Note: the PDK is modified. The flow below ran on ASAP7 with modified .lib files, in which the cells' delays, pin capacitances and power were randomly rescaled. The results are therefore not those of the original ASAP7. The other PDK files (.lef, .gds, wire RC) are unchanged.

--- src/rtl/discus_spi_pkg.sv ---
`default_nettype none
// ============================================================================
//  Module      : discus_spi_pkg
//  Description : Shared constants for the discus snoop SPI link (op codes,
//                frame length).
//  Revision    : 1.0 - initial release
// ============================================================================
package discus_spi_pkg;

  // Command op codes carried in the first two bits of every frame
  localparam logic [1:0] SPI_OP_ADDR  = 2'b00;
  localparam logic [1:0] SPI_OP_PROG  = 2'b01;
  localparam logic [1:0] SPI_OP_READ  = 2'b10;
  localparam logic [1:0] SPI_OP_WRITE = 2'b11;

  // Frame = 2 op bits + 8 data bits
  localparam int SPI_FRAME_BITS = 10;

endpackage
`default_nettype wire

--- src/rtl/swspi_master_sync2.sv ---
`default_nettype none
// ============================================================================
//  Module      : sync2
//  Description : Two-flop synchroniser for the asynchronous miso line.
//  Revision    : 1.0 - initial release
// ============================================================================
module sync2 (
  input  logic clk,
  input  logic reset,
  input  logic d_i,
  output logic q_o
);

  logic meta_q;
  logic sync_q;

  // Two back-to-back flops; the first may go metastable, the second settles it
  always_ff @(posedge clk or posedge reset) begin
    if (reset) begin
      meta_q <= 1'b0;
      sync_q <= 1'b0;
    end else begin
      meta_q <= d_i;
      sync_q <= meta_q;
    end
  end

  assign q_o = sync_q;

endmodule
`default_nettype wire

--- src/rtl/swspi_master.sv ---
`default_nettype none
// ============================================================================
//  Module      : swspi_master
//  Description : Host-side initiator for the discus snoop SPI link. Sends one
//                10-bit frame (op + data) per accepted command and returns
//                the byte shifted in on miso.
//  Revision    : 1.0 - initial release
// ============================================================================
module swspi_master
  import discus_spi_pkg::*;
#(
  parameter int CLK_DIV = 8,   // SCK half-period in clk cycles (4..65535)
  parameter int GAP     = 16   // ssel-high cycles between frames (4..65535)
) (
  input  logic       clk,
  input  logic       reset,
  input  logic       cmd_valid,
  output logic       cmd_ready,
  input  logic [1:0] cmd_op,
  input  logic [7:0] cmd_data,
  output logic       rsp_valid,
  output logic [7:0] rsp_data,
  output logic       busy,
  output logic       sck,
  output logic       ssel,
  output logic       mosi,
  input  logic       miso
);

  // FSM encoding
  localparam logic [2:0] S_IDLE  = 3'd0;
  localparam logic [2:0] S_SETUP = 3'd1;
  localparam logic [2:0] S_HIGH  = 3'd2;
  localparam logic [2:0] S_LOW   = 3'd3;
  localparam logic [2:0] S_HOLD  = 3'd4;
  localparam logic [2:0] S_GAP   = 3'd5;

  localparam logic [15:0] DIV_LAST  = 16'(CLK_DIV - 1);
  localparam logic [15:0] GAP_LAST  = 16'(GAP - 1);
  localparam logic [3:0]  BIT_LAST  = 4'(SPI_FRAME_BITS - 1);
  // The target only presents byte data from the third rising edge onwards
  localparam logic [3:0]  BIT_FIRST_CAP = 4'd2;

  logic [2:0]                state_q, state_d;
  logic [15:0]               cnt_q, cnt_d;
  logic [3:0]                bit_q, bit_d;
  logic [SPI_FRAME_BITS-1:0] shreg_q, shreg_d;
  logic                      sck_q, sck_d;
  logic                      ssel_q, ssel_d;
  logic                      rsp_valid_q, rsp_valid_d;
  logic [7:0]                rsp_q, rsp_d;
  logic                      miso_s;
  logic                      phase_done;
  logic                      gap_done;

  sync2 u_sync2 (
    .clk   (clk),
    .reset (reset),
    .d_i   (miso),
    .q_o   (miso_s)
  );

  assign phase_done = (cnt_q == DIV_LAST);
  assign gap_done   = (cnt_q == GAP_LAST);

  // State register
  always_ff @(posedge clk or posedge reset) begin
    if (reset) begin
      state_q <= S_IDLE;
    end else begin
      state_q <= state_d;
    end
  end

  // Next-state decode: each phase lasts CLK_DIV cycles, the gap lasts GAP
  always_comb begin
    state_d = state_q;
    case (state_q)
      S_IDLE:  if (cmd_valid)  state_d = S_SETUP;
      S_SETUP: if (phase_done) state_d = S_HIGH;
      S_HIGH:  if (phase_done) state_d = (bit_q == BIT_LAST) ? S_HOLD : S_LOW;
      S_LOW:   if (phase_done) state_d = S_HIGH;
      S_HOLD:  if (phase_done) state_d = S_GAP;
      S_GAP:   if (gap_done)   state_d = S_IDLE;
      default:                 state_d = S_IDLE;
    endcase
  end

  // Output/datapath decode: SCK edges, bit shifting and miso capture
  always_comb begin
    cnt_d       = (state_q == S_IDLE || state_d != state_q) ? 16'd0 : cnt_q + 16'd1;
    bit_d       = bit_q;
    shreg_d     = shreg_q;
    sck_d       = sck_q;
    ssel_d      = ssel_q;
    rsp_valid_d = 1'b0;
    rsp_d       = rsp_q;
    case (state_q)
      S_IDLE: begin
        if (cmd_valid) begin
          shreg_d = {cmd_op, cmd_data};
          bit_d   = 4'd0;
          sck_d   = 1'b0;
          ssel_d  = 1'b0;
        end
      end
      S_SETUP, S_LOW: begin
        if (phase_done) begin
          sck_d = 1'b1;
          if (bit_q >= BIT_FIRST_CAP) begin
            rsp_d = {rsp_q[6:0], miso_s};
          end
        end
      end
      S_HIGH: begin
        if (phase_done) begin
          sck_d = 1'b0;
          // After the last fall mosi keeps the final bit until the next accept
          if (bit_q != BIT_LAST) begin
            bit_d   = bit_q + 4'd1;
            shreg_d = {shreg_q[SPI_FRAME_BITS-2:0], 1'b0};
          end
        end
      end
      S_HOLD: begin
        if (phase_done) begin
          ssel_d      = 1'b1;
          rsp_valid_d = 1'b1;
        end
      end
      default: begin
      end
    endcase
  end

  // Datapath registers
  always_ff @(posedge clk or posedge reset) begin
    if (reset) begin
      cnt_q       <= 16'd0;
      bit_q       <= 4'd0;
      shreg_q     <= '0;
      sck_q       <= 1'b0;
      ssel_q      <= 1'b1;
      rsp_valid_q <= 1'b0;
      rsp_q       <= 8'h00;
    end else begin
      cnt_q       <= cnt_d;
      bit_q       <= bit_d;
      shreg_q     <= shreg_d;
      sck_q       <= sck_d;
      ssel_q      <= ssel_d;
      rsp_valid_q <= rsp_valid_d;
      rsp_q       <= rsp_d;
    end
  end

  assign cmd_ready = (state_q == S_IDLE);
  assign busy      = (state_q != S_IDLE);
  assign sck       = sck_q;
  assign ssel      = ssel_q;
  assign mosi      = shreg_q[SPI_FRAME_BITS-1];
  assign rsp_valid = rsp_valid_q;
  assign rsp_data  = rsp_q;

endmodule
`default_nettype wire

--- config.mk ---
export PLATFORM = asap7
export DESIGN_NAME = swspi_master
export DESIGN_NICKNAME = d
export VERILOG_FILES = /design/src/rtl/discus_spi_pkg.sv /design/src/rtl/swspi_master_sync2.sv /design/src/rtl/swspi_master.sv
export SDC_FILE = /design/constraint.sdc
export NUM_CORES = 1
export LEC_CHECK = 0
export ABC_CLOCK_PERIOD_IN_PS = 760
export BC_NLDM_LIB_FILES = /design/modified/asap7sc7p5t_AO_RVT_FF_nldm_211120.lib /design/modified/asap7sc7p5t_INVBUF_RVT_FF_nldm_220122.lib /design/modified/asap7sc7p5t_OA_RVT_FF_nldm_211120.lib /design/modified/asap7sc7p5t_SIMPLE_RVT_FF_nldm_211120.lib /design/modified/asap7sc7p5t_SEQ_RVT_FF_nldm_220123.lib
export BUFFER_PORTS_ARGS = -buffer_cell BUFx2_ASAP7_75t_R
export CORE_UTILIZATION = 63
export CORNER = BC
export CTS_CLUSTER_DIAMETER = 10
export DETAILED_ROUTE_END_ITERATION = 6
export PLACE_DENSITY = 0.86
export SLEW_MARGIN = 40
export SYNTH_ARGS = -nofsm -noshare
export SYNTH_HDL_FRONTEND = slang
export SYNTH_HIERARCHICAL = 1
export SYNTH_MINIMUM_KEEP_SIZE = 0
export SYNTH_SLANG_ARGS = --single-unit
--- constraint.sdc ---
# times in ps, capacitances in fF
create_clock -name clk -period 760 [get_ports clk]
set_clock_uncertainty 10 [all_clocks]
set_input_delay 38 -clock clk [delete_from_list [all_inputs] [get_ports clk]]
set_output_delay 38 -clock clk [all_outputs]
set_load 5 [all_outputs]
--- asap7_excerpts/config.mk ---
# Some lines of asap7/config.mk
# The design's config.mk overrides what is set with ?=.
export DONT_USE_CELLS          = *x1p*_ASAP7* *xp*_ASAP7*
export DONT_USE_CELLS          += SDF* ICG*
export IO_PLACER_H             ?= M4
export IO_PLACER_V             ?= M5
export PLACE_DENSITY ?= 0.60
export MIN_ROUTING_LAYER       ?= M2
export MIN_CLK_ROUTING_LAYER   ?= M4
export MAX_ROUTING_LAYER       ?= M7
--- asap7_excerpts/tech.lef ---
# Some lines of asap7/lef/asap7_tech_1x_201209.lef
LAYER M1
  TYPE ROUTING ;
  DIRECTION VERTICAL ;
  PITCH 0.036 ;
  WIDTH 0.018 ;
END M1
LAYER M2
  TYPE ROUTING ;
  DIRECTION HORIZONTAL ;
  WIDTH 0.018 ;
  PITCH 0.045 0.036 ;
END M2
LAYER M3
  TYPE ROUTING ;
  DIRECTION VERTICAL ;
  PITCH 0.036 ;
  WIDTH 0.018 ;
END M3
LAYER M4
  TYPE ROUTING ;
  DIRECTION HORIZONTAL ;
  PITCH 0.048 ;
  WIDTH 0.024 ;
END M4
LAYER M5
  TYPE ROUTING ;
  DIRECTION VERTICAL ;
  PITCH 0.048 ;
  WIDTH 0.024 ;
END M5
LAYER M6
  TYPE ROUTING ;
  DIRECTION HORIZONTAL ;
  PITCH 0.064 ;
  WIDTH 0.032 ;
END M6
LAYER M7
  TYPE ROUTING ;
  DIRECTION VERTICAL ;
  PITCH 0.064 ;
  WIDTH 0.032 ;
  TYPE ROUTING ;
  DIRECTION VERTICAL ;
END M7
# Some lines of asap7/lef/asap7sc7p5t_28_R_1x_220121a.lef
SITE asap7sc7p5t
  CLASS CORE ;
  SIZE 0.054 BY 0.270 ;
END asap7sc7p5t
--- asap7_excerpts/setRC.tcl ---
# Some lines of asap7/setRC.tcl
# kohm/um and fF/um, for estimates until the routed wires are extracted.
set_layer_rc -layer M2 -resistance 4.62311E-02 -capacitance 1.84542E-01
set_layer_rc -layer M3 -resistance 3.63251E-02 -capacitance 1.53955E-01
set_layer_rc -layer M4 -resistance 2.03083E-02 -capacitance 1.89434E-01
set_layer_rc -layer M5 -resistance 1.93005E-02 -capacitance 1.71593E-01
set_layer_rc -layer M6 -resistance 1.18619E-02 -capacitance 1.76146E-01
set_layer_rc -layer M7 -resistance 1.25311E-02 -capacitance 1.47030E-01
set_wire_rc -signal -resistance 3.23151E-02 -capacitance 1.73323E-01
set_wire_rc -clock -resistance 5.13971E-02 -capacitance 1.44549E-01
--- asap7_excerpts/modified/cells.lib ---
/* modified .lib: these are not the original PDK's values */
/* Excerpt of the modified library that the flow read. Cells: for some kinds of gate, the type with
   the most total area after synthesis of the first run. Some cells of the worst setup path after
   layout of the first run are included. Some of that path's arcs have their delay table, with only
   the index points near the path's slews and loads. Where several tables fit an arc's edges, the
   slowest sets its delay; tables that set no delay on this path are left out. The other tables are
   samples, cut to their first index points. All files have the units and conditions of the first.
   Other cells, attributes and tables are omitted. */
/* /design/modified/asap7sc7p5t_AO_RVT_FF_nldm_211120.lib (modified) */
library (asap7sc7p5t_AO_RVT_FF_nldm_211120) {
  delay_model : table_lookup;
  capacitive_load_unit (1,ff);
  leakage_power_unit : "1pW";
  time_unit : "1ps";
  voltage_unit : "1V";
  nom_voltage : 0.77;
  lu_table_template (delay_template_7x7_x1) {
    variable_1 : input_net_transition;
    variable_2 : total_output_net_capacitance;
  }
  cell (AO32x1_ASAP7_75t_R) {
    area : 0.11664;
    pin (Y) {
      direction : output;
      function : "(A1 * A2 * A3) + (B1 * B2)";
      timing () {
        related_pin : "B1";
        timing_sense : positive_unate;
        timing_type : combinational;
        when : "(A1 * A2 * !A3 * B2)";
        cell_rise (delay_template_7x7_x1) {
          index_1 ("80, 160");
          index_2 ("0.72, 1.44, 2.88");
          values ( \
            "41.5388, 45.5407, 52.1155", \
            "50.909, 55.323, 62.2671" \
          );
        }
      }
    }
    pin (A1) {
      direction : input;
      capacitance : 0.405831;
    }
    pin (A2) {
      direction : input;
      capacitance : 0.342908;
    }
    pin (A3) {
      direction : input;
      capacitance : 0.377737;
    }
    pin (B1) {
      direction : input;
      capacitance : 0.354714;
    }
    pin (B2) {
      direction : input;
      capacitance : 0.323455;
    }
  }
  cell (AOI21x1_ASAP7_75t_R) {
    area : 0.11664;
    leakage_power () {
      value : 134.924;
    }
    pin (Y) {
      direction : output;
      function : "(!A1 * !B) + (!A2 * !B)";
    }
    pin (A1) {
      direction : input;
      capacitance : 0.905047;
    }
    pin (A2) {
      direction : input;
      capacitance : 0.795532;
    }
    pin (B) {
      direction : input;
      capacitance : 0.906383;
    }
  }
}
/* /design/modified/asap7sc7p5t_INVBUF_RVT_FF_nldm_220122.lib (modified) */
library (asap7sc7p5t_INVBUF_RVT_FF_nldm_211120) {
  lu_table_template (delay_template_7x7_x1) {
    variable_1 : input_net_transition;
    variable_2 : total_output_net_capacitance;
  }
  power_lut_template (power_template_7x7_x1) {
    variable_1 : input_transition_time;
    variable_2 : total_output_net_capacitance;
  }
  cell (BUFx2_ASAP7_75t_R) {
    area : 0.0729;
    leakage_power () {
      value : 95.6765;
    }
    pin (Y) {
      direction : output;
      function : "A";
      timing () {
        related_pin : "A";
        timing_sense : positive_unate;
        timing_type : combinational;
        cell_rise (delay_template_7x7_x1) {
          index_1 ("10, 20");
          index_2 ("1.44, 2.88, 5.76");
          values ( \
            "21.85, 25.3565, 31.594", \
            "26.0037, 29.4883, 35.71" \
          );
        }
      }
      internal_power () {
        related_pin : "A";
        rise_power (power_template_7x7_x1) {
          index_1 ("5, 10");
          index_2 ("1.44, 2.88");
          values ( \
            "0.419071, 0.438196", \
            "0.406527, 0.42318" \
          );
        }
      }
    }
    pin (A) {
      direction : input;
      capacitance : 0.432782;
    }
  }
  cell (INVx1_ASAP7_75t_R) {
    area : 0.04374;
    leakage_power () {
      value : 32.29;
    }
    pin (Y) {
      direction : output;
      function : "!A";
      timing () {
        related_pin : "A";
        timing_sense : negative_unate;
        timing_type : combinational;
        cell_fall (delay_template_7x7_x1) {
          index_1 ("40, 80, 160");
          index_2 ("2.88, 5.76");
          values ( \
            "23.3679, 34.0624", \
            "30.0263, 44.5336", \
            "38.3286, 57.3046" \
          );
        }
      }
    }
    pin (A) {
      direction : input;
      capacitance : 0.560647;
    }
  }
}
/* /design/modified/asap7sc7p5t_OA_RVT_FF_nldm_211120.lib (modified) */
library (asap7sc7p5t_OA_RVT_FF_nldm_211120) {
  lu_table_template (delay_template_7x7_x1) {
    variable_1 : input_net_transition;
    variable_2 : total_output_net_capacitance;
  }
  cell (OA21x2_ASAP7_75t_R) {
    area : 0.10206;
    leakage_power () {
      value : 195.348;
    }
    pin (Y) {
      direction : output;
      function : "(A1 * B) + (A2 * B)";
      timing () {
        related_pin : "B";
        timing_sense : positive_unate;
        timing_type : combinational;
        when : "(A1 * A2)";
        cell_fall (delay_template_7x7_x1) {
          index_1 ("40, 80, 160");
          index_2 ("1.44, 2.88, 5.76");
          values ( \
            "30.892, 33.9968, 39.3387", \
            "39.907, 43.2567, 48.7791", \
            "52.2787, 56.0191, 61.8629" \
          );
        }
      }
    }
    pin (A1) {
      direction : input;
      capacitance : 0.408116;
    }
    pin (A2) {
      direction : input;
      capacitance : 0.428003;
    }
    pin (B) {
      direction : input;
      capacitance : 0.419972;
    }
  }
}
/* /design/modified/asap7sc7p5t_SIMPLE_RVT_FF_nldm_211120.lib (modified) */
library (asap7sc7p5t_SIMPLE_RVT_FF_nldm_250407) {
  lu_table_template (delay_template_7x7) {
    variable_1 : input_net_transition;
    variable_2 : total_output_net_capacitance;
  }
  power_lut_template (power_template_7x7) {
    variable_1 : input_transition_time;
    variable_2 : total_output_net_capacitance;
  }
  cell (AND4x1_ASAP7_75t_R) {
    area : 0.10206;
    cell_leakage_power : 55.3726;
    leakage_power () {
      value : 55.3726;
    }
    pin (Y) {
      direction : output;
      function : "(A * B * C * D)";
      timing () {
        related_pin : "A";
        timing_sense : positive_unate;
        timing_type : combinational;
        cell_rise (delay_template_7x7) {
          index_1 ("5, 10, 20");
          index_2 ("0.72, 1.44, 2.88");
          values ( \
            "24.1736, 27.8379, 33.989", \
            "25.6437, 29.3064, 35.4421", \
            "28.9345, 32.5806, 38.6978" \
          );
        }
      }
    }
    pin (A) {
      direction : input;
      capacitance : 0.480041;
    }
    pin (B) {
      direction : input;
      capacitance : 0.448117;
    }
    pin (C) {
      direction : input;
      capacitance : 0.446841;
    }
    pin (D) {
      direction : input;
      capacitance : 0.459941;
    }
  }
  cell (NAND2x1_ASAP7_75t_R) {
    area : 0.08748;
    cell_leakage_power : 82.5158;
    leakage_power () {
      value : 82.5158;
    }
    pin (Y) {
      direction : output;
      function : "(!A) + (!B)";
      timing () {
        related_pin : "B";
        timing_sense : negative_unate;
        timing_type : combinational;
        cell_rise (delay_template_7x7) {
          index_1 ("40, 80");
          index_2 ("5.76, 11.52");
          values ( \
            "35.7129, 52.9232", \
            "47.8392, 68.3971" \
          );
        }
      }
      internal_power () {
        related_pin : "B";
        rise_power (power_template_7x7) {
          index_1 ("5, 10, 20");
          index_2 ("0.72, 1.44");
          values ( \
            "0.512804, 0.560661", \
            "0.467708, 0.509228", \
            "0.451765, 0.476604" \
          );
        }
      }
    }
    pin (A) {
      direction : input;
      capacitance : 0.906343;
    }
    pin (B) {
      direction : input;
      capacitance : 0.907662;
    }
  }
  cell (NOR3x1_ASAP7_75t_R) {
    area : 0.16038;
    cell_leakage_power : 52.3656;
    leakage_power () {
      value : 52.3656;
    }
    pin (Y) {
      direction : output;
      function : "(!A * !B * !C)";
      timing () {
        related_pin : "A";
        timing_sense : negative_unate;
        timing_type : combinational;
        cell_rise (delay_template_7x7) {
          index_1 ("5, 10");
          index_2 ("0.72, 1.44, 2.88");
          values ( \
            "7.85892, 10.2769, 14.9254", \
            "9.45505, 11.9054, 16.567" \
          );
        }
      }
    }
    pin (A) {
      direction : input;
      capacitance : 0.975956;
    }
    pin (B) {
      direction : input;
      capacitance : 0.949613;
    }
    pin (C) {
      direction : input;
      capacitance : 0.922896;
    }
  }
  cell (OR3x1_ASAP7_75t_R) {
    area : 0.08748;
    cell_leakage_power : 64.0699;
    leakage_power () {
      value : 64.0699;
    }
    pin (Y) {
      direction : output;
      function : "(A) + (B) + (C)";
      timing () {
        related_pin : "A";
        timing_sense : positive_unate;
        timing_type : combinational;
        cell_rise (delay_template_7x7) {
          index_1 ("5, 10");
          index_2 ("0.72, 1.44");
          values ( \
            "16.7757, 20.271", \
            "19.1389, 22.6387" \
          );
        }
      }
    }
    pin (A) {
      direction : input;
      capacitance : 0.575252;
    }
    pin (B) {
      direction : input;
      capacitance : 0.539605;
    }
    pin (C) {
      direction : input;
      capacitance : 0.568716;
    }
  }
  cell (TIEHIx1_ASAP7_75t_R) {
    area : 0.04374;
    cell_leakage_power : 0.700525;
    leakage_power () {
      value : 0.700525;
    }
    pin (H) {
      direction : output;
      function : "1";
    }
  }
  cell (XOR2x2_ASAP7_75t_R) {
    area : 0.16038;
    cell_leakage_power : 216.076;
    leakage_power () {
      value : 216.076;
    }
    pin (Y) {
      direction : output;
      function : "(A * !B) + (!A * B)";
      timing () {
        related_pin : "A";
        timing_sense : non_unate;
        timing_type : combinational;
        cell_rise (delay_template_7x7) {
          index_1 ("5, 10, 20");
          index_2 ("1.44, 2.88");
          values ( \
            "27.6957, 30.7953", \
            "29.4549, 32.5595", \
            "32.5145, 35.6217" \
          );
        }
      }
    }
    pin (A) {
      direction : input;
      capacitance : 0.736911;
    }
    pin (B) {
      direction : input;
      capacitance : 0.800488;
    }
  }
}
/* /design/modified/asap7sc7p5t_SEQ_RVT_FF_nldm_220123.lib (modified) */
library (asap7sc7p5t_SEQ_RVT_FF_nldm_220123) {
  lu_table_template (delay_template_7x7) {
    variable_1 : input_net_transition;
    variable_2 : total_output_net_capacitance;
  }
  power_lut_template (passive_power_template_7x1) {
    variable_1 : input_transition_time;
  }
  cell (DFFASRHQNx1_ASAP7_75t_R) {
    area : 0.37908;
    leakage_power () {
      value : 265.033;
    }
    pin (QN) {
      direction : output;
      function : "IQN";
      timing () {
        related_pin : "CLK";
        timing_sense : non_unate;
        timing_type : rising_edge;
        cell_rise (delay_template_7x7) {
          index_1 ("40, 80, 160");
          index_2 ("11.52, 23.04");
          values ( \
            "108.857, 150.352", \
            "115.809, 157.216", \
            "124.735, 166.263" \
          );
        }
      }
    }
    pin (CLK) {
      direction : input;
      capacitance : 0.392459;
      internal_power () {
        when : "(!D * !RESETN * !SETN * !QN)";
        rise_power (passive_power_template_7x1) {
          index_1 ("5, 10, 20");
          values ( \
            "0.4683, 0.461524, 0.454961" \
          );
        }
      }
    }
    pin (D) {
      direction : input;
      capacitance : 0.486275;
    }
    pin (RESETN) {
      direction : input;
      capacitance : 0.626269;
    }
    pin (SETN) {
      direction : input;
      capacitance : 0.908279;
    }
    ff (IQN,IQNN) {
      clear : "!SETN";
      clocked_on : "CLK";
      next_state : "!D";
      preset : "!RESETN";
    }
  }
}
Results with the modified .lib:
# The excerpt's cells in the synthesized netlist of the first run
# synth_cell_usage
cell_type	n	total_area_um2
DFFASRHQNx1	46	17.438
NAND2x1	24	2.100
BUFx2	24	1.750
AND4x1	14	1.429
AOI21x1	11	1.283
OA21x2	12	1.225
OR3x1	14	1.225
XOR2x2	7	1.123
INVx1	24	1.050
NOR3x1	2	0.321
AO32x1	2	0.233
TIEHIx1	2	0.087
types not in the excerpt (14)	67	6.605
all cells	249	35.867

# Worst setup path after layout of the first run, arc by arc
# Loads are pin plus wire capacitance. Wire resistance can move a delay away from a plain table lookup.
# layout_path_start
path_kind	register to register
launch_clk_at_ps	58.7
# layout_arcs
cell_type	pins	edges	input_wire_delay_ps	input_transition_ps	fanout	load_cap_fF	arc_delay_ps
DFFASRHQNx1	CLK to QN	rise to rise	0.0	40.7	18	12.29	110.7
INVx1	A to Y	rise to fall	1.8	112.9	6	4.14	40.5
OA21x2	B to Y	fall to fall	0.4	56.2	1	0.56	32.6
AO21x1	A2 to Y	fall to fall	0.0	9.1	12	8.68	45.5
NAND2x1	B to Y	fall to rise	1.5	66.4	12	10.22	57.4
AO32x1	B1 to Y	rise to rise	1.3	86.3	1	0.48	40.9
BUFx2	A to Y	rise to rise	0.0	14.5	1	0.58	21.6
# layout_path_end
arrival_ps	413.1
required_time_ps	793.3
path_slack_ps	380.2

Results with the modified .lib:
==> results.json, run 1 <==
{
  "critPathMaxStageDelay_ps": 111,
  "cap_viol_max_count": 0,
  "cts_buffers": 5,
  "whs_ps": 3.20,
  "startpoint_type": "flop",
  "post-route-period-util": 0.500,
  "die_area_um2": 91.1,
  "crit_type": "flop to flop",
  "cts-root-buf": "BUFx2",
  "grt_pass1_wl_um": 981,
  "slew_headroom": 0.590,
  "dp.cells": 351,
  "busiest_layer": "M2",
  "crit_fanout": 18,
  "hpwl_um": 402,
  "power_density_mw_per_mm2": 11300,
  "finalSetupTns_ps": 0,
  "insertion_delay_ps": 60,
  "wl_per_cell_um": 1.54,
  "crit_arrival_ps": 413,
  "start_util": 0.655,
  "max-vdd-ir-drop_mv": 2.48,
  "cts_num_sinks": 46,
  "worstMarginPinSlew_ps": 131,
  "fin_crit_ps": 380,
  "syn_avg_cell_area_um2": 0.144,
  "timing.fmax_mhz": 2630,
  "use_m3": 0.176,
  "finalPower_uw": 473,
  "wl_um": 568,
  "fill_cells": 281,
  "syn_inst": 249,
  "drv_slew": 0,
  "dieHeight_um": 9.55,
  "grt_max_degree": 45,
  "final_cell_mix": "DFFASRHQNx1 (46), TIEHIx1 (46), BUFx2 (42), INVx1 (24), NAND2x1 (24)",
  "stdcell_area_um2": 41.7,
  "cts_tree": "done",
  "crit_chain": "INVx1 -> OA21x2 -> AO21x1 -> NAND2x1 -> AO32x1 -> BUFx2",
  "first_pass_iters": 4,
  "placedInstanceArea_um2": 39.7,
  "critPathSlowestCell": "DFFASRHQNx1",
  "use_m2": 0.184,
  "fin_nets": 328,
  "n_antenna_cell": 0,
  "endpoint_kind": "flop",
  "htreeDepth": 2,
  "min-delay-start": "cmd_op[1]",
  "clk_transition_reported_paths_ps": 41,
  "io_pins": 28,
  "drc": 0,
  "grt_pass1_vias": 2288,
  "vias": 2417,
  "core_area_um2": 54.7,
  "drt-vias-per-instance": 6.55,
  "io_buffers": 27,
  "p_leak_nw": 24.7,
  "startpoint": "state_q[1]",
  "cts_buffer_depth": 2,
  "track_usage": 0.0831,
  "hold_path.class": "input pin to flop",
  "cp.required_ps": 793,
  "final_cells": 369,
  "finalSetupViolations": 0,
  "die_w_um": 9.55,
  "syn_to_final_growth_pct": 16.3,
  "fp-row-count": 27,
  "layout-drive-gt1-share": 0.283,
  "place_congestion": 0.543,
  "outcome": "finished clean",
  "synth_seq_area_share": 0.486,
  "antenna_left": 0,
  "grt-ovfl-total": 0,
  "ys_warn_count": 33,
  "r2r-start": "state_q[1]",
  "detail_route.iter0.violations": 43,
  "rsz0062_at_grt": "no",
  "grt_use_m4": 0.0262,
  "synth-seq-cells": 46,
  "finalHoldViolations": 0,
  "synth_area_um2": 35.9,
  "ys_types": 26
}
[registers in the layout, indices dropped and copies added (netlist names)]
register        count
cnt_q              16
sck                 1
u_sync2/q_o         1
shreg_q            10
u_sync2/meta_q      1
bit_q               4
rsp_data            8
rsp_valid           1
ssel                1
state_q             3
[path summary, 6_finish.rpt]
path                                  end  slack (ps)  depth (start not counted)
max reg2reg                    shreg_q[0]         380                          6
max                            shreg_q[0]         380                          6
min                            shreg_q[9]           3                          3
min in group asynchronous  u_sync2/meta_q          14                          5
min reg2reg                   u_sync2/q_o          37                          1
max in group asynchronous            ssel         654                          4
[synth_stat cells]
cell type	number	area, um2
AND3x1	13	1.14
AND4x1	14	1.43
NAND2x1	24	2.10
INVx3	3	0.219
OR3x1	14	1.22
AO222x2	1	0.175
AO32x1	2	0.233
AND2x2	11	0.962
INVx1	24	1.05
NOR3x1	2	0.321
AOI21x1	11	1.28
OR4x1	2	0.204
OAI21x1	7	0.816
NAND3x1	2	0.321
TIEHIx1	2	0.0875
XOR2x2	7	1.12
NOR2x1	3	0.262
BUFx2	24	1.75
AND5x1	3	0.350
OR2x2	6	0.525
OA211x2	2	0.233
AO21x1	9	0.787
DFFASRHQNx1	46	17.4
OA21x2	12	1.22
OR5x1	4	0.467
AND2x4	1	0.146
[worst max-delay path, delay by kind of cell, from the launching register on]
kind / cells / cell delay [ps]
buffers and inverters: 2 / 62
AO/OA/AOI/OAI: 3 / 119
flip-flops: 1 / 111
AND/OR/NAND/NOR: 1 / 57
[area by class of cell]
cell class                      count  area (um2)  area share
Tap cell                           54        1.57      0.0377
Sequential cell                    46        17.4       0.418
Inverter                           27        1.27      0.0304
Tie cell                           46        2.01      0.0482
Timing Repair Buffer               38        2.78      0.0668
Clock buffer                        7        1.24      0.0297
Multi-Input combinational cell    150        15.3       0.367
Clock inverter                      1      0.0729     0.00175
[power breakdown]
group | leakage (nW) | internal, mW | switching [mW] | total (mW)
Combinational | 16.4 | 0.109 | 0.0721 | 0.181
Sequential | 7.04 | 0.157 | 0.0257 | 0.183
Clock | 1.29 | 0.0832 | 0.0257 | 0.109
[metrics by stage]
step | setup slack (ps) | utilization
after floorplan | 404 | -
after global placement | 398 | 0.725
after detailed placement | 391 | 0.725
after CTS | 383 | 0.762
after global routing | 368 | 0.762
final | 380 | 0.762
[repair_timing]
| item | 4_1_cts | 5_1_grt |
|---|---|---|
| endpoints found under the hold margin | 6 | 0 |
| gates resized for setup | 0 | 0 |
| setup buffers | 0 | 0 |
| endpoints found under the setup margin | 0 | 0 |
| hold buffers | 10 | 0 |
[cells by family (layout without fill, tap and decap cells)]
family | count (synthesis) | count (layout) | share of synthesized area
AOI/OAI and AO/OA | 44 | 44 | 0.133
xor gates and xnor gates | 7 | 7 | 0.0313
buffers and inverters | 51 | 73 | 0.0841
DFF | 46 | 46 | 0.486
other | 2 | 46 | 0.00244
and+or+nand+nor | 99 | 99 | 0.263
[per-layer routing]
layer | share of wire | wire (um)
M3 | 0.51 | 292
M4 | 0.097 | 55
M2 | 0.36 | 203
M5 | 0.028 | 16
M7 | 0 | 0
M6 | 0 | 0
(Power assumes the default switching activity.)
==> run 2, diff against run 1 <==
ABC_CLOCK_PERIOD_IN_PS = 320   (was 760)
CORE_UTILIZATION = 53   (was 63)
PLACE_DENSITY = 0.77   (was 0.86)
clock period = 320 ps   (was 760 ps; I/O delays follow)
Results with the modified .lib:
==> run 2 against run 1 <==
  * Global-route usage shrank 0.66 points
  * Register-to-register slack lost 380 ps
  * Final area grew 6.6%
  * Critical path type unchanged
==> results.json, run 2 (synthesized netlist as in run 1, its figures left out) <==
{
  "outcome": "finished clean",
  "slew_headroom": 0.503,
  "setup_ws_ps": 4.70,
  "placedInstanceArea_um2": 41.6,
  "fill_cells": 348,
  "place_ws_ps": 0.419,
  "critPathTopFamily": "simple AND/OR/NAND/NOR gates",
  "post-route-period-util": 0.985,
  "cp.required_ps": 357,
  "n_antenna_cell": 0,
  "worstMarginPinSlew_ps": 159,
  "critPathSlowestCell": "DFFASRHQNx1",
  "stdcell_area_um2": 44.5,
  "syn_to_final_growth_pct": 24.0,
  "hpwl_um": 424,
  "start_util": 0.543,
  "cts_buffers": 5,
  "drc": 0,
  "layout_commonest_cell": "BUFx2",
  "wl_m2_um": 217,
  "fp-row-count": 30,
  "p_leak_nw": 27.9,
  "endpoint_kind": "flop",
  "drv_slew": 0,
  "cts_buffer_depth": 2,
  "crit_fanout": 3,
  "finalSetupViolations": 0,
  "fin_util": 0.674,
  "detail_route.iter0.violations": 104,
  "crit_chain": "OR5x1 -> OR5x1 -> OR5x1 -> XOR2x2 -> AND2x4",
  "vias": 2550,
  "layout-drive-gt1-share": 0.354,
  "finalSetupTns_ps": 0,
  "dieHeight_um": 10.2,
  "grt-ovfl-total": 0,
  "dr_wl_m3_um": 316,
  "wl_um": 601,
  "grt_pass1_wl_um": 1030,
  "timing.fmax_mhz": 3170,
  "io_buffers": 27,
  "cp_common_cell": "OR5x1",
  "track_usage": 0.0765,
  "dp.cells": 376,
  "antenna_left": 0,
  "crit_arrival_ps": 352,
  "hold_path.class": "input pin to flop",
  "largest_reg_flops": 16,
  "whs_ps": 2.49,
  "place_congestion": 0.577,
  "crit_type": "flop to flop",
  "critPathMaxStageDelay_ps": 64,
  "final_cells": 410,
  "die_area_um2": 105,
  "io_pins": 28,
  "startpoint_type": "flop",
  "grt_pass1_vias": 2412,
  "critical_path_buf_inv_count": 0,
  "regMostFlops": "cnt_q",
  "wl_per_cell_um": 1.47,
  "drt-vias-per-instance": 6.22,
  "rsz0062_at_grt": "yes",
  "core_area_um2": 66.0,
  "first_pass_iters": 4,
  "finalPower_mw": 1.11,
  "insertion_delay_ps": 61,
  "cts-root-buf": "BUFx2",
  "fin_nets": 363,
  "max-vdd-ir-drop_mv": 5.71,
  "finalHoldViolations": 0,
  "power_density_mw_per_mm2": 24900,
  "cts_num_sinks": 46,
  "final_cell_mix": "BUFx2 (56), DFFASRHQNx1 (46), TIEHIx1 (46), INVx1 (24), NAND2x1 (24)",
  "htreeDepth": 2,
  "grt_max_degree": 25,
  "wl_m4_um": 47,
  "fin_crit_ps": 315,
  "die_w_um": 10.2,
  "clk_transition_reported_paths_ps": 42,
  "cap_viol_max_count": 0,
  "cts_tree": "done"
}
[run 2: cell count changes in the layout (fill, tap and decap cells not counted), sizes merged]
| cell | previous run | this run |
|---|---|---|
| INV | 28 | 29 |
| BUF | 45 | 79 |
[run 2: report_power, final]
group	internal (mW)	total [mW]	switching, mW
sequential	0.373	0.420	0.0473
clock	0.124	0.187	0.0634
combinational	0.309	0.498	0.189
total	0.806	1.11	0.300
[run 2: worst register-to-register path, stage delays in order, from the launching register on]
cell	delay (ps)
DFFASRHQNx1	64
OR5x1	61
OR5x1	60
OR5x1	57
XOR2x2	33
AND2x4	17
[run 2: layout make-up]
class                           instances  area (um2)  share of cell area
Timing Repair Buffer                   73        5.70               0.128
Inverter                               27        1.27              0.0285
Clock inverter                          2       0.190             0.00426
Sequential cell                        46        17.4               0.392
Multi-Input combinational cell        150        15.3               0.344
Tap cell                               60        1.75              0.0393
Tie cell                               46        2.01              0.0452
Clock buffer                            6       0.802              0.0180
[run 2: timing repair]
action | 4_1_cts | 5_1_grt
pin swaps | 2 | 5
setup buffers | 1 | 1
resized for setup | 0 | 0
endpoints found under the hold margin | 37 | 0
hold buffers | 24 | 0
setup endpoints to repair | 1 | 2
[run 2: layer usage]
metal,share of wire,vias to the layer above,GRT usage
M4,0.078,29,0.0216
M5,0.032,0,0.0183
M3,0.53,124,0.161
M7,0,-,0
M2,0.36,1413,0.172
M6,0,0,0
M1,-,984,-
[run 2: final timing paths]
check | from | end | slack [ps] | cells after the start
setup / recovery | cnt_q[0] | cnt_q[15] | 5 | 5
hold / removal | cmd_op[0] | shreg_q[8] | 2 | 5
setup reg to reg | cnt_q[0] | cnt_q[15] | 5 | 5
hold reg to reg | u_sync2/meta_q | u_sync2/q_o | 31 | 1
max in group asynchronous | reset | shreg_q[4] | 170 | 6
min in group asynchronous | reset | u_sync2/q_o | 8 | 6
